--- config.mk ---
export PLATFORM = ihp-sg13g2
export DESIGN_NAME = pc_fetch_ctrl
export DESIGN_NICKNAME = d
export VERILOG_FILES = /design/src/rtl/pc_fetch_ctrl.sv
export SDC_FILE = /design/constraint.sdc
export NUM_CORES = 1
export LEC_CHECK = 0
export BUFFER_PORTS_ARGS = -buffer_cell sg13g2_buf_2
export CORE_MARGIN = 25
export CORE_UTILIZATION = 56
export DETAILED_ROUTE_END_ITERATION = 6
export PLACE_DENSITY = 0.83
export SYNTH_ARGS = -nofsm -noshare
export SYNTH_HDL_FRONTEND = slang
export SYNTH_SLANG_ARGS = --single-unit
--- constraint.sdc ---
create_clock -name CLK -period 2.2 [get_ports CLK]
set_clock_uncertainty 0.2 [all_clocks]
set_input_delay 0.44 -clock CLK [delete_from_list [all_inputs] [get_ports CLK]]
set_output_delay 0.44 -clock CLK [all_outputs]
set_load 0.02 [all_outputs]
--- src/rtl/pc_fetch_ctrl.sv ---
// Fetch-stage PC sequencer: next-PC selection, pipeline flushes,
// halt handling and saturating fetch/redirect counters.
module pc_fetch_ctrl #(
    parameter int AddrWidth     = 16,
    parameter int JumpOffBits   = 12,
    parameter int BranchOffBits = 8,
    parameter int CountWidth    = 16,
    parameter logic [AddrWidth-1:0] ResetPC = '0
) (
    input  logic                     CLK,
    input  logic                     RST,
    input  logic                     Stall,
    input  logic                     JumpValid,
    input  logic [AddrWidth-1:0]     JumpPC,
    input  logic [JumpOffBits-1:0]   JumpOffset,
    input  logic                     BranchTaken,
    input  logic [AddrWidth-1:0]     BranchPC,
    input  logic [BranchOffBits-1:0] BranchOffset,
    input  logic                     HaltDetect,
    output logic [AddrWidth-1:0]     PC,
    output logic                     FetchValid,
    output logic                     FlushIF,
    output logic                     FlushID,
    output logic                     Halted,
    output logic [CountWidth-1:0]    FetchCount,
    output logic [CountWidth-1:0]    RedirectCount
);

    typedef enum logic {
        StRun,
        StHalted
    } stateT;

    localparam int JumpExt   = AddrWidth - JumpOffBits;
    localparam int BranchExt = AddrWidth - BranchOffBits;

    stateT                state;
    stateT                stateNext;
    logic [AddrWidth-1:0] pcNext;
    logic [AddrWidth-1:0] jumpTarget;
    logic [AddrWidth-1:0] branchTarget;
    logic                 haltAccept;

    assign jumpTarget = JumpPC + AddrWidth'(1)
        + {{JumpExt{JumpOffset[JumpOffBits-1]}}, JumpOffset};
    assign branchTarget = BranchPC + AddrWidth'(1)
        + {{BranchExt{BranchOffset[BranchOffBits-1]}}, BranchOffset};

    assign Halted = (state == StHalted);

    // Branch (EX) outranks jump (ID), which outranks halt and stall.
    always_comb begin
        stateNext  = state;
        pcNext     = PC;
        FetchValid = 1'b0;
        FlushIF    = 1'b0;
        FlushID    = 1'b0;
        haltAccept = 1'b0;
        if (RST && state == StRun) begin
            FlushIF    = BranchTaken | JumpValid;
            FlushID    = BranchTaken;
            haltAccept = HaltDetect & ~BranchTaken & ~JumpValid;
            FetchValid = ~Stall & ~FlushIF & ~haltAccept;
            if (BranchTaken) begin
                pcNext = branchTarget;
            end else if (JumpValid) begin
                pcNext = jumpTarget;
            end else if (haltAccept) begin
                stateNext = StHalted;
            end else if (!Stall) begin
                pcNext = PC + AddrWidth'(1);
            end
        end
    end

    always_ff @(posedge CLK) begin
        if (!RST) begin
            state         <= StRun;
            PC            <= ResetPC;
            FetchCount    <= '0;
            RedirectCount <= '0;
        end else begin
            state <= stateNext;
            PC    <= pcNext;
            if (FetchValid && FetchCount != '1) begin
                FetchCount <= FetchCount + CountWidth'(1);
            end
            if (FlushIF && RedirectCount != '1) begin
                RedirectCount <= RedirectCount + CountWidth'(1);
            end
        end
    end

endmodule
# Yosys cells after proc, flatten, opt, wreduce, memory -nomap -nowiden
# Index checks and enable logic that the tools add are counted.
# word_totals
regBits,49
latchBits,0
mem_bits_rw,0
rom_bits,0
out_inout_bits,52
word_cells,38
mem_count,0
# classes
n_addsub,7
multipliers,0
div_mod_pow,0
order_cmp,0
n_eq_ne,4
shifts,0
n_mux,7
n_bitwise,11
n_reduce_logical,5
# op_table
operator,n
$add 16x1->16 const B,5
$mux 16,4
$add 16x16->16,2
$ne 16x16->1 const B,2
$not 1->1,6
$and 1x1->1,4
$reduce_and 4->1,1
$logic_and 1x1->1,3
$mux 1,3
$ne 3x1->1 const B,1
$ne 3x3->1 const B,1
$reduce_and 3->1,1
$or 1x1->1,1

# Logic depth before layout (Yosys ltp)
# Gate-level depths: netlist (run 1).
# depth
word_depth,7
ltp_mapped,12
depth_no_buf,9

# Worst setup path before layout (run 1)
# Ideal clock, no wire load.
# synth_timing
path_type,in2reg
start,in JumpValid
end,reg FetchCount[12]
arrival_time_ns,1.737
slack_ns,0.139
cell_stages,10
path_cell_list,buf_4 > inv_2 > nand2_2 > nor4_2 > o21ai_1 > nor3_2 > nand2b_1 > nor3_1 > xnor2_1 > nor2_1
# synth_via
elab_chain_cells,6
word_cells_on_any_way,9
classes_between,mux (1); bitwise (7); reduce/logical (1)
# synth_lines
item,line_no,source
from (decl),13,"input logic JumpValid,"
$or 1x1->1 or $not 1->1 (tied branches),-,
$not 1->1 or $and 1x1->1 (tied branches),"63, 62",
$and 1x1->1 or $not 1->1 (tied branches),63,FetchValid = ~Stall & ~FlushIF & ~haltAccept;
$and 1x1->1 (*),63,
$mux 1 (*),59,if (RST && state == StRun) begin
net FetchValid,21,"output logic FetchValid,"
$logic_and 1x1->1 (*),85,if (FetchValid && FetchCount != '1) begin
to (signal assigned),86,FetchCount <= FetchCount + CountWidth'(1);
to (decl),25,"output logic [CountWidth-1:0] FetchCount,"
# Mark *: on every way through the listed nets, which the timed path passes. The rest lies on a longest branch.
# A chain may end at the register's enable or synchronous reset.

# Worst setup path in the final report (run 1)
# layout_timing
start,reg PC[1]
end,reg PC[15]
# layout_via
elab_chain_cells,5
# layout_lines
item,line_no,source
from (decl),20,"output logic [AddrWidth-1:0] PC,"
from (signal assigned),79,PC <= ResetPC;
from (signal assigned),84,PC <= pcNext;
$add 16x1->16,71,pcNext = PC + AddrWidth'(1);
$mux 16,70,end else if (!Stall) begin
$mux 16,68,end else if (haltAccept) begin
$mux 16,66,end else if (JumpValid) begin
$mux 16,64,if (BranchTaken) begin
# Every way passes these cells. The select of a mux whose other input is x is not followed.

==> results of run 1 <==
==> power breakdown <==
part | switching, mW | internal [mW]
logic | 0.236 | 0.181
clock network | 0.204 | 0.161
registers | 0.0281 | 1.25
total | 0.468 | 1.59
==> metal layers <==
metal   wire length (um)  global-route usage [%]
Metal3              6630                    11.7
Metal5                 0                       0
Metal2              8990                    21.5
Metal4               513                  0.0849
==> area by class of cell <==
cell class                 count  area [um^2]
multi-input combinational    432         4510
fill                         675         3690
sequential                    49         2400
timing repair buffer         142         1230
tie                           49          356
clock buffer                   9          131
inverter                      21          120
clock inverter                 7         38.1
==> synthesized netlist by cell type <==
cell and count:
or3_1 2, xnor2_1 65, nor3_2 2, buf_4 2, and2_1 20, dfrbpq_1 49, a21oi_1 29, nand3b_1 3
buf_8 6, tiehi 1, buf_1 14, nor2b_1 8, a221oi_1 9, or4_1 2, and4_1 3, nand2_1 40
xor2_1 18, nor3_1 16, inv_2 3, mux2_1 11, nand2b_1 11, buf_2 1, a21o_1 8, or2_1 10
nand2b_2 1, and3_1 7, a22oi_1 7, nand3_1 24, nor4_2 1, inv_1 18, nor2_2 1, nand4_1 15
nor2_1 71, or3_2 1, nand2_2 2, nor4_1 4, o21ai_1 41
==> what timing repair did <==
| item | in CTS | in global routing |
|---|---|---|
| setup buffers | 0 | 2 |
| hold buffers | 0 | 0 |
| endpoints found under the setup margin | 0 | 1 |
==> worst register-to-register path, stage delays in order, from the launching register on <==
cell	delay, ns
dfrbpq_1	0.25
and4_1	0.23
nand4_1	0.13
buf_2	0.13
nor3_2	0.10
and4_1	0.26
nand4_1	0.16
xnor2_1	0.13
o21ai_1	0.10
a21o_1	0.10
nand4_1	0.10
==> worst paths after layout <==
| check | to | slack [ns] | depth (start not counted) |
|---|---|---|---|
| setup / recovery | PC[15] | 0.19 | 10 |
| hold / removal | Halted | 0.11 | 2 |
| setup reg to reg | PC[15] | 0.19 | 10 |
| hold reg to reg | Halted | 0.11 | 2 |
==> cell families after synthesis <==
group / synth area share (%)
multiplexers: 2.73
other: 0.0992
AND/OR/NAND/NOR: 29.5
AO/OA/AOI/OAI: 12.9
flip-flops: 32.8
XOR/XNOR: 16.5
buffers and inverters: 5.48
==> stage by stage <==
| stage | power [mW] | utilization, % | hold WS [ns] | setup TNS [ns] |
|---|---|---|---|---|
| 2_1_floorplan | 1.56 | - | 0.138 | 0 |
| 3_3_place_gp | 1.69 | 69.0 | 0.0979 | 0 |
| 3_5_place_dp | 1.70 | 69.0 | 0.103 | -0.0402 |
| 4_1_cts | 2.07 | 70.3 | 0.116 | 0 |
| 5_1_grt | 2.15 | 70.4 | 0.141 | 0 |
| 6_report | 2.06 | 70.4 | 0.113 | 0 |
==> flip-flops by register name, summed over array words and instances, names as in the netlist <==
| name | count |
|---|---|
| PC | 16 |
| Halted | 1 |
| RedirectCount | 16 |
| FetchCount | 16 |
==> cell usage in the layout, fill, tap and decap left out, types with 2 or more instances in the layout <==
cell and instances:
o21ai_1 41, or2_1 10, nor3_1 16, buf_1 31, tiehi 49, xnor2_1 65
and2_1 20, inv_2 3, nor4_1 4, mux2_1 11, and3_1 7, a21o_1 8
nand4_1 15, nand2_1 40, nor2_1 71, or3_1 2, buf_2 111, or4_1 2
inv_1 25, xor2_1 18, nor3_2 2, a221oi_1 9, nand3_1 24, buf_4 9
nand3b_1 3, a22oi_1 7, nand2_2 2, and4_1 3, nor2b_1 8, nand2b_1 11
dfrbpq_1 49, a21oi_1 29
==> reports/metrics.cfg, run 1 <==
[worst_setup_path]
path_max_fanout=6
critPathLaunch=PC[1]
arrival_ns=1.91
critPathMaxStageDelay_ns=0.26
cp-start-kind=flip-flop
critPathSlowestCell=and4_1
crit_top_cell=nand4_1
cp_cell_sequence=and4_1 -> nand4_1 -> buf_2 -> nor3_2 -> and4_1 -> nand4_1 -> xnor2_1 -> o21ai_1 -> a21o_1 -> nand4_1
critPathTopFamily=simple AND/OR/NAND/NOR gates
critPathBufInv=1
cp-end-kind=flip-flop
critPathRequiredTime_ns=2.10
reg2reg_from=PC[1]
criticalPathCategory=reg2reg

[cts]
clock_latency_ns=0.23
cts-root-buf=buf_4
clock_path_buffers=2
cts_tree=done
cts_buffers=9
cts_sinks=49
cts-resized-gates=0
htreeDepth=3
clk_pin_slew_ns=0.05

[drt]
drc_errors=0
vias_per_cell=5.72
dr.pass1.iters=5
dr.first_iter.drc_count=279
wire_per_inst_um=22.7
ant_nets=0
via_count=4058
wl_um=16100

[cells_and_area]
fin_cells=709
drive_above_1_share_pct=18.5
nets=762
stdcell_area_um2=8790
syn_to_final_growth_pct=20.1
diodes=0

[yosys]
synth_top_area_share_pct=32.8
synth_cells=526
yosysTopAreaCell=dfrbpq_1
ys_seq_area_share_pct=32.8
syn_area_per_cell_um2=13.9
ys_top_cells_by_area=dfrbpq_1 (33%), xnor2_1 (13%), nor2_1 (7.0%)
syn-cell-area_um2=7320
yosys_warnings=1
ys_ff_latch=49
synthDistinctLibCells=37

[power]
cellLeakagePower_nw=264
vdd_drop_max_mv=4.40
cellPowerDensity_nw_per_um2=234

[placement]
place_ws_ns=-0.0310
placed_area_um2=8600
hpwl_um=13700
gp_congestion=0.547
portBuffers=109
placed_cells=691

[global_route]
antenna_found_initial=0
grt_max_degree=9
grt_first_pass_wirelength_um=24900
overflow=0
grt_pass1_vias=3996
grt.total_usage_pct=8.04

[run]
drv_cap=0

[run_status]
status=finished, final reports clean

[timing]
fanout_violations=0
period_minus_slack_ns=2.01
fmax_mhz=496
grt_setup_unrepaired=false
finalHoldViolations=0
slew_headroom_pct=87.6
worst_pin_slew_ns=0.311
setup_slack_ns=0.185
setup_viol=0
timing.final.crit_share_pct=91.6
slew_viol_final=0

[die]
num_rows=29
n_tap_cell=0
initial_core_util_pct=58.7
io_pins=110
coreArea_um2=12500
dieArea_um2=27000
dieHeight_um=164
dieWidth_um=164

[worst_hold_path]
min-delay-start=Halted
min_path_type=reg2reg

Power figures use the tool's default switching activity.
==> inputs of run 2 (changes only) <==
--- a/config.mk
+++ b/config.mk
@@ -6,10 +6,13 @@
 export NUM_CORES = 1
 export LEC_CHECK = 0
 export BUFFER_PORTS_ARGS = -buffer_cell sg13g2_buf_2
+export CELL_PAD_IN_SITES_DETAIL_PLACEMENT = 1
+export CELL_PAD_IN_SITES_GLOBAL_PLACEMENT = 1
 export CORE_MARGIN = 25
-export CORE_UTILIZATION = 56
+export CORE_UTILIZATION = 43
+export CTS_BUF_LIST = sg13g2_buf_8
 export DETAILED_ROUTE_END_ITERATION = 6
-export PLACE_DENSITY = 0.83
+export PLACE_DENSITY_LB_ADDON = 0.1
 export SYNTH_ARGS = -nofsm -noshare
 export SYNTH_HDL_FRONTEND = slang
 export SYNTH_SLANG_ARGS = --single-unit
==> run 2 against run 1 <==
- wire length up 16%
- sequential power about the same
- cell area is 1.4% higher
- clock-buffer cell count stayed put
- power up 9.8%
- highest routed layer unchanged
- core utilization down 17 points
- non-clock buffer count up 3
==> reports/metrics.cfg, run 2 (synthesis gave the netlist of run 1 again) <==
[global_route]
overflow=0
grt.busiest_layer=Metal2
metal2_usage_pct=20.4
grt_pass1_vias=4346
antenna_found_initial=0
grt_max_degree=9
grt_first_pass_wirelength_um=29300
grt_use_metal4_pct=0.351
grt.total_usage_pct=7.67
use_metal3_pct=11.0

[power]
finalPower_mw=2.26
cellPowerDensity_nw_per_um2=253
cellLeakagePower_nw=447
vdd_drop_max_mv=2.14

[cells_and_area]
drive_above_1_share_pct=18.7
multi_input_area_um2=4520
final_common_cell=buf_2
top_regs=FetchCount x16, PC x16, RedirectCount x16
diodes=0
fin_cells=712
final_cell_mix=buf_2 (111), nor2_1 (71), xnor2_1 (65)
nets=765
seqCellArea_um2=2400
stdcell_area_um2=8910
syn_to_final_growth_pct=21.8
fillerInstances=1241

[placement]
hpwl_um=15600
place_ws_ns=-0.0797
placed_cells=693
placed_area_um2=8630
portBuffers=109
gp_congestion=0.532

[worst_setup_path]
arrival_ns=1.91
reg2reg_from=PC[2]
criticalPathCategory=in2reg
cp-start-kind=primary input
r2r-end=PC[15]
path_max_fanout=8
reg2reg_slack_ns=0.16
reg2regPathDepth=9
critPathRequiredTime_ns=2.06
cp-end-kind=flip-flop

[timing]
fanout_violations=0
slew_headroom_pct=87.8
timing.final.crit_share_pct=93.3
finalHoldViolations=0
slew_viol_final=0
setup_tns_ns=0
period_minus_slack_ns=2.05
setup_viol=0
worst_pin_slew_ns=0.305
fmax_mhz=487
setup_slack_ns=0.148

[drt]
drc_errors=0
dr.first_iter.drc_count=209
vias_per_cell=5.68
ant_nets=0
dr.pass1.iters=4
via_count=4045
wl_um=18700
wire_per_inst_um=26.2

[worst_hold_path]
holdPathEnd=Halted
hold_depth=2
min_path_type=reg2reg
min-delay-start=Halted

[die]
coreArea_um2=16700
initial_core_util_pct=43.9
dieArea_um2=32600
dieHeight_um=180
num_rows=34
n_tap_cell=0
dieWidth_um=180
io_pins=110

[cts]
cts-root-buf=buf_8
cts_buffers=9
htreeDepth=3
clock_path_buffers=2
clock_latency_ns=0.17
cts_tree=done
clk_pin_slew_ns=0.03
cts_sinks=49

[run]
drv_cap=0

[run_status]
status=finished, final reports clean

## run 2: cell types whose count changed in the layout (fill, tap and decap cells not counted)
cell and delta:
buf_8 +10, buf_4 -9, buf_1 +2, nor3_1 -1, nor3_2 +1
## run 2: cell type report
type,count,share of cell area (%)
sequential,49,26.9
timing repair buffer,145,14.3
clock buffer,9,2.38
tie,49,3.99
inverter,21,1.34
clock inverter,7,0.428
multi-input combinational,432,50.7
## run 2: power breakdown
part	switching [mW]	internal (mW)	total, mW
Combinational	0.245	0.186	0.432
Clock	0.234	0.311	0.545
Sequential	0.0300	1.25	1.28
Total	0.509	1.75	2.26
## run 2: worst max-delay path by stage
stage / from / end / slack, ns / depth (start not counted)
finish: BranchPC[0] / PC[8] / 0.15 / 12
global route: JumpOffset[0] / PC[12] / -0.02 / 11
CTS: JumpPC[0] / PC[12] / 0.10 / 11
detailed placement: JumpPC[0] / PC[12] / -0.08 / 11
global placement: JumpPC[0] / PC[12] / 0.02 / 11
floorplan: JumpValid / FetchCount[12] / 0.14 / 10
## run 2: timing repair
action / 4_1_cts / 5_1_grt
setup buffers: 0 / 3
resized for setup: 0 / 1
setup endpoints to repair: 0 / 3
hold buffers: 0 / 0
## run 2: routing by layer
metal   vias to the layer above  routed length [um]
Metal1                     2150                   -
Metal3                       28                7610
Metal2                     1867               10800
Metal5                        -                   0
Metal4                        0                 284
## run 2: worst max-delay path, stage by stage
cell	delay, ns
buf_2	0.07
or2_1	0.12
a221oi_1	0.19
buf_1	0.14
o21ai_1	0.08
a221oi_1	0.14
buf_2	0.17
buf_8	0.11
mux2_1	0.16
xnor2_1	0.10
a22oi_1	0.10
and2_1	0.10
## run 2: through the flow
stage               hold WS, ns  util (%)
floorplan                 0.138         -
global placement          0.101      51.8
detailed placement        0.108      51.8
CTS                       0.117      53.3
global route              0.143      53.5
finish                    0.115      53.5
==> inputs of run 3 (changes only) <==
--- a/config.mk
+++ b/config.mk
@@ -13,6 +13,8 @@
 export CTS_BUF_LIST = sg13g2_buf_8
 export DETAILED_ROUTE_END_ITERATION = 6
 export PLACE_DENSITY_LB_ADDON = 0.1
+export RECOVER_POWER = 50
+export REMOVE_ABC_BUFFERS = 1
 export SYNTH_ARGS = -nofsm -noshare
 export SYNTH_HDL_FRONTEND = slang
 export SYNTH_SLANG_ARGS = --single-unit
==> run 3 against run 2 <==
- setup slack worse by 0.013 ns
- cell area shrank 1.5%
- non-clock buffer count is 3 lower
- clock power rose by 1%
- power is 0.40% lower
- hold slack worse by 0.0087 ns
- combinational power decreased by 3%
==> reports/metrics.cfg, run 3 (synthesis gave the netlist of run 1 again) <==
[run_status]
status=finished, final reports clean

[global_route]
overflow=0
grt_pass1_vias=4164
grt_max_degree=9
grt.total_usage_pct=7.43
grt_first_pass_wirelength_um=28100
antenna_found_initial=0

[cts]
cts_setup_buffers=0
cts-resized-gates=0
htreeDepth=3
cts-root-buf=buf_8
cts_buffers=9
clk_pin_slew_ns=0.03
clock_path_buffers=2
clock_latency_ns=0.17
cts_sinks=49
cts_tree=done
hold_buffers=0

[worst_hold_path]
min_path_type=reg2reg

[timing]
grt_setup_unrepaired=false
setup_tns_ns=0
period_minus_slack_ns=2.07
setup_slack_ns=0.135
finalHoldViolations=0
timing.final.crit_share_pct=93.9
whs_ns=0.107
setup_viol=0
fmax_mhz=484
fanout_violations=0
slew_headroom_pct=85.7
slew_viol_final=0
worst_pin_slew_ns=0.359

[drt]
wl_metal3_um=7780
dr.first_iter.drc_count=192
ant_nets=0
dr.pass1.iters=4
drc_errors=0
drt-metal2-wl_um=10400
wl_metal4_um=165
vias_per_cell=5.59
wl_um=18300
wire_per_inst_um=25.9
via_count=3963

[worst_setup_path]
arrival_ns=1.90
path_max_fanout=5
cp-end-kind=flip-flop
critPathRequiredTime_ns=2.04
critPathSlowestCell=a221oi_1
critPathMaxStageDelay_ns=0.20
cp-start-kind=primary input
cp_cell_sequence=buf_2 -> nor3_1 -> a221oi_1 -> or3_1 -> nand4_1 -> nand4_1 -> buf_2 -> and2_1 -> mux2_1 -> xnor2_1 -> a221oi_1
criticalPathCategory=in2reg

[cells_and_area]
post-route-util_pct=52.7
diodes=0
top_regs=FetchCount x16, PC x16, RedirectCount x16
fillerInstances=1249
final_cell_mix=buf_1 (79), nor2_1 (71), xnor2_1 (65)
fin_cells=709
seqCellArea_um2=2400
final_common_cell=buf_1
drive_above_1_share_pct=11.7
multi_input_area_um2=4510
nets=762
syn_to_final_growth_pct=20.0

[placement]
hpwl_um=15600
placed_cells=693
portBuffers=109
place_ws_ns=-0.0584
gp_congestion=0.526

[die]
n_tap_cell=0
dieWidth_um=180
coreArea_um2=16700
num_rows=34
initial_core_util_pct=43.9
dieArea_um2=32600
io_pins=110
dieHeight_um=180

[power]
cellLeakagePower_nw=451
vdd_drop_max_mv=4.68
cellPowerDensity_nw_per_um2=256

[run]
drv_cap=0

## run 3: layout make-up
class | count | area share [%]
sequential | 49 | 27.3
clock inverter | 7 | 0.434
clock buffer | 9 | 2.42
inverter | 21 | 1.36
tie | 49 | 4.05
multi-input combinational | 432 | 51.4
timing repair buffer | 142 | 13.0
## run 3: worst paths after layout
kind / endpoint / slack [ns] / cells past startpoint / startpoint
max reg2reg: PC[15] / 0.20 / 9 / PC[3]
min reg2reg: FetchCount[15] / 0.11 / 2 / FetchCount[15]
max: PC[12] / 0.13 / 11 / JumpPC[0]
min: FetchCount[15] / 0.11 / 2 / FetchCount[15]
## run 3: stage by stage
stage	total power [mW]	area, um^2
final	2.25	8780
after global routing	2.34	8780
after CTS	2.27	8870
after detailed placement	1.72	8620
after global placement	1.71	8620
after floorplan	1.53	7380
## run 3: where the power goes
group          internal (mW)  switching, mW
logic                  0.175          0.245
clock network          0.311          0.241
registers               1.25         0.0253
total                   1.74          0.512
## run 3: critical path: cells and delay by family
kind                   cells  cell delay [ns]
XOR/XNOR                   1             0.10
AND/OR/NAND/NOR            5             0.68
AO/OA/AOI/OAI              2             0.35
multiplexers               1             0.12
buffers and inverters      2             0.21
## run 3: routing by layer
metal | track usage (%) | vias to the layer above | part of all wire [%]
Metal5 | 0 | - | 0
Metal2 | 19.5 | 1781 | 57
Metal3 | 11.2 | 35 | 42
Metal1 | - | 2147 | -
Metal4 | 0 | 0 | 0.90
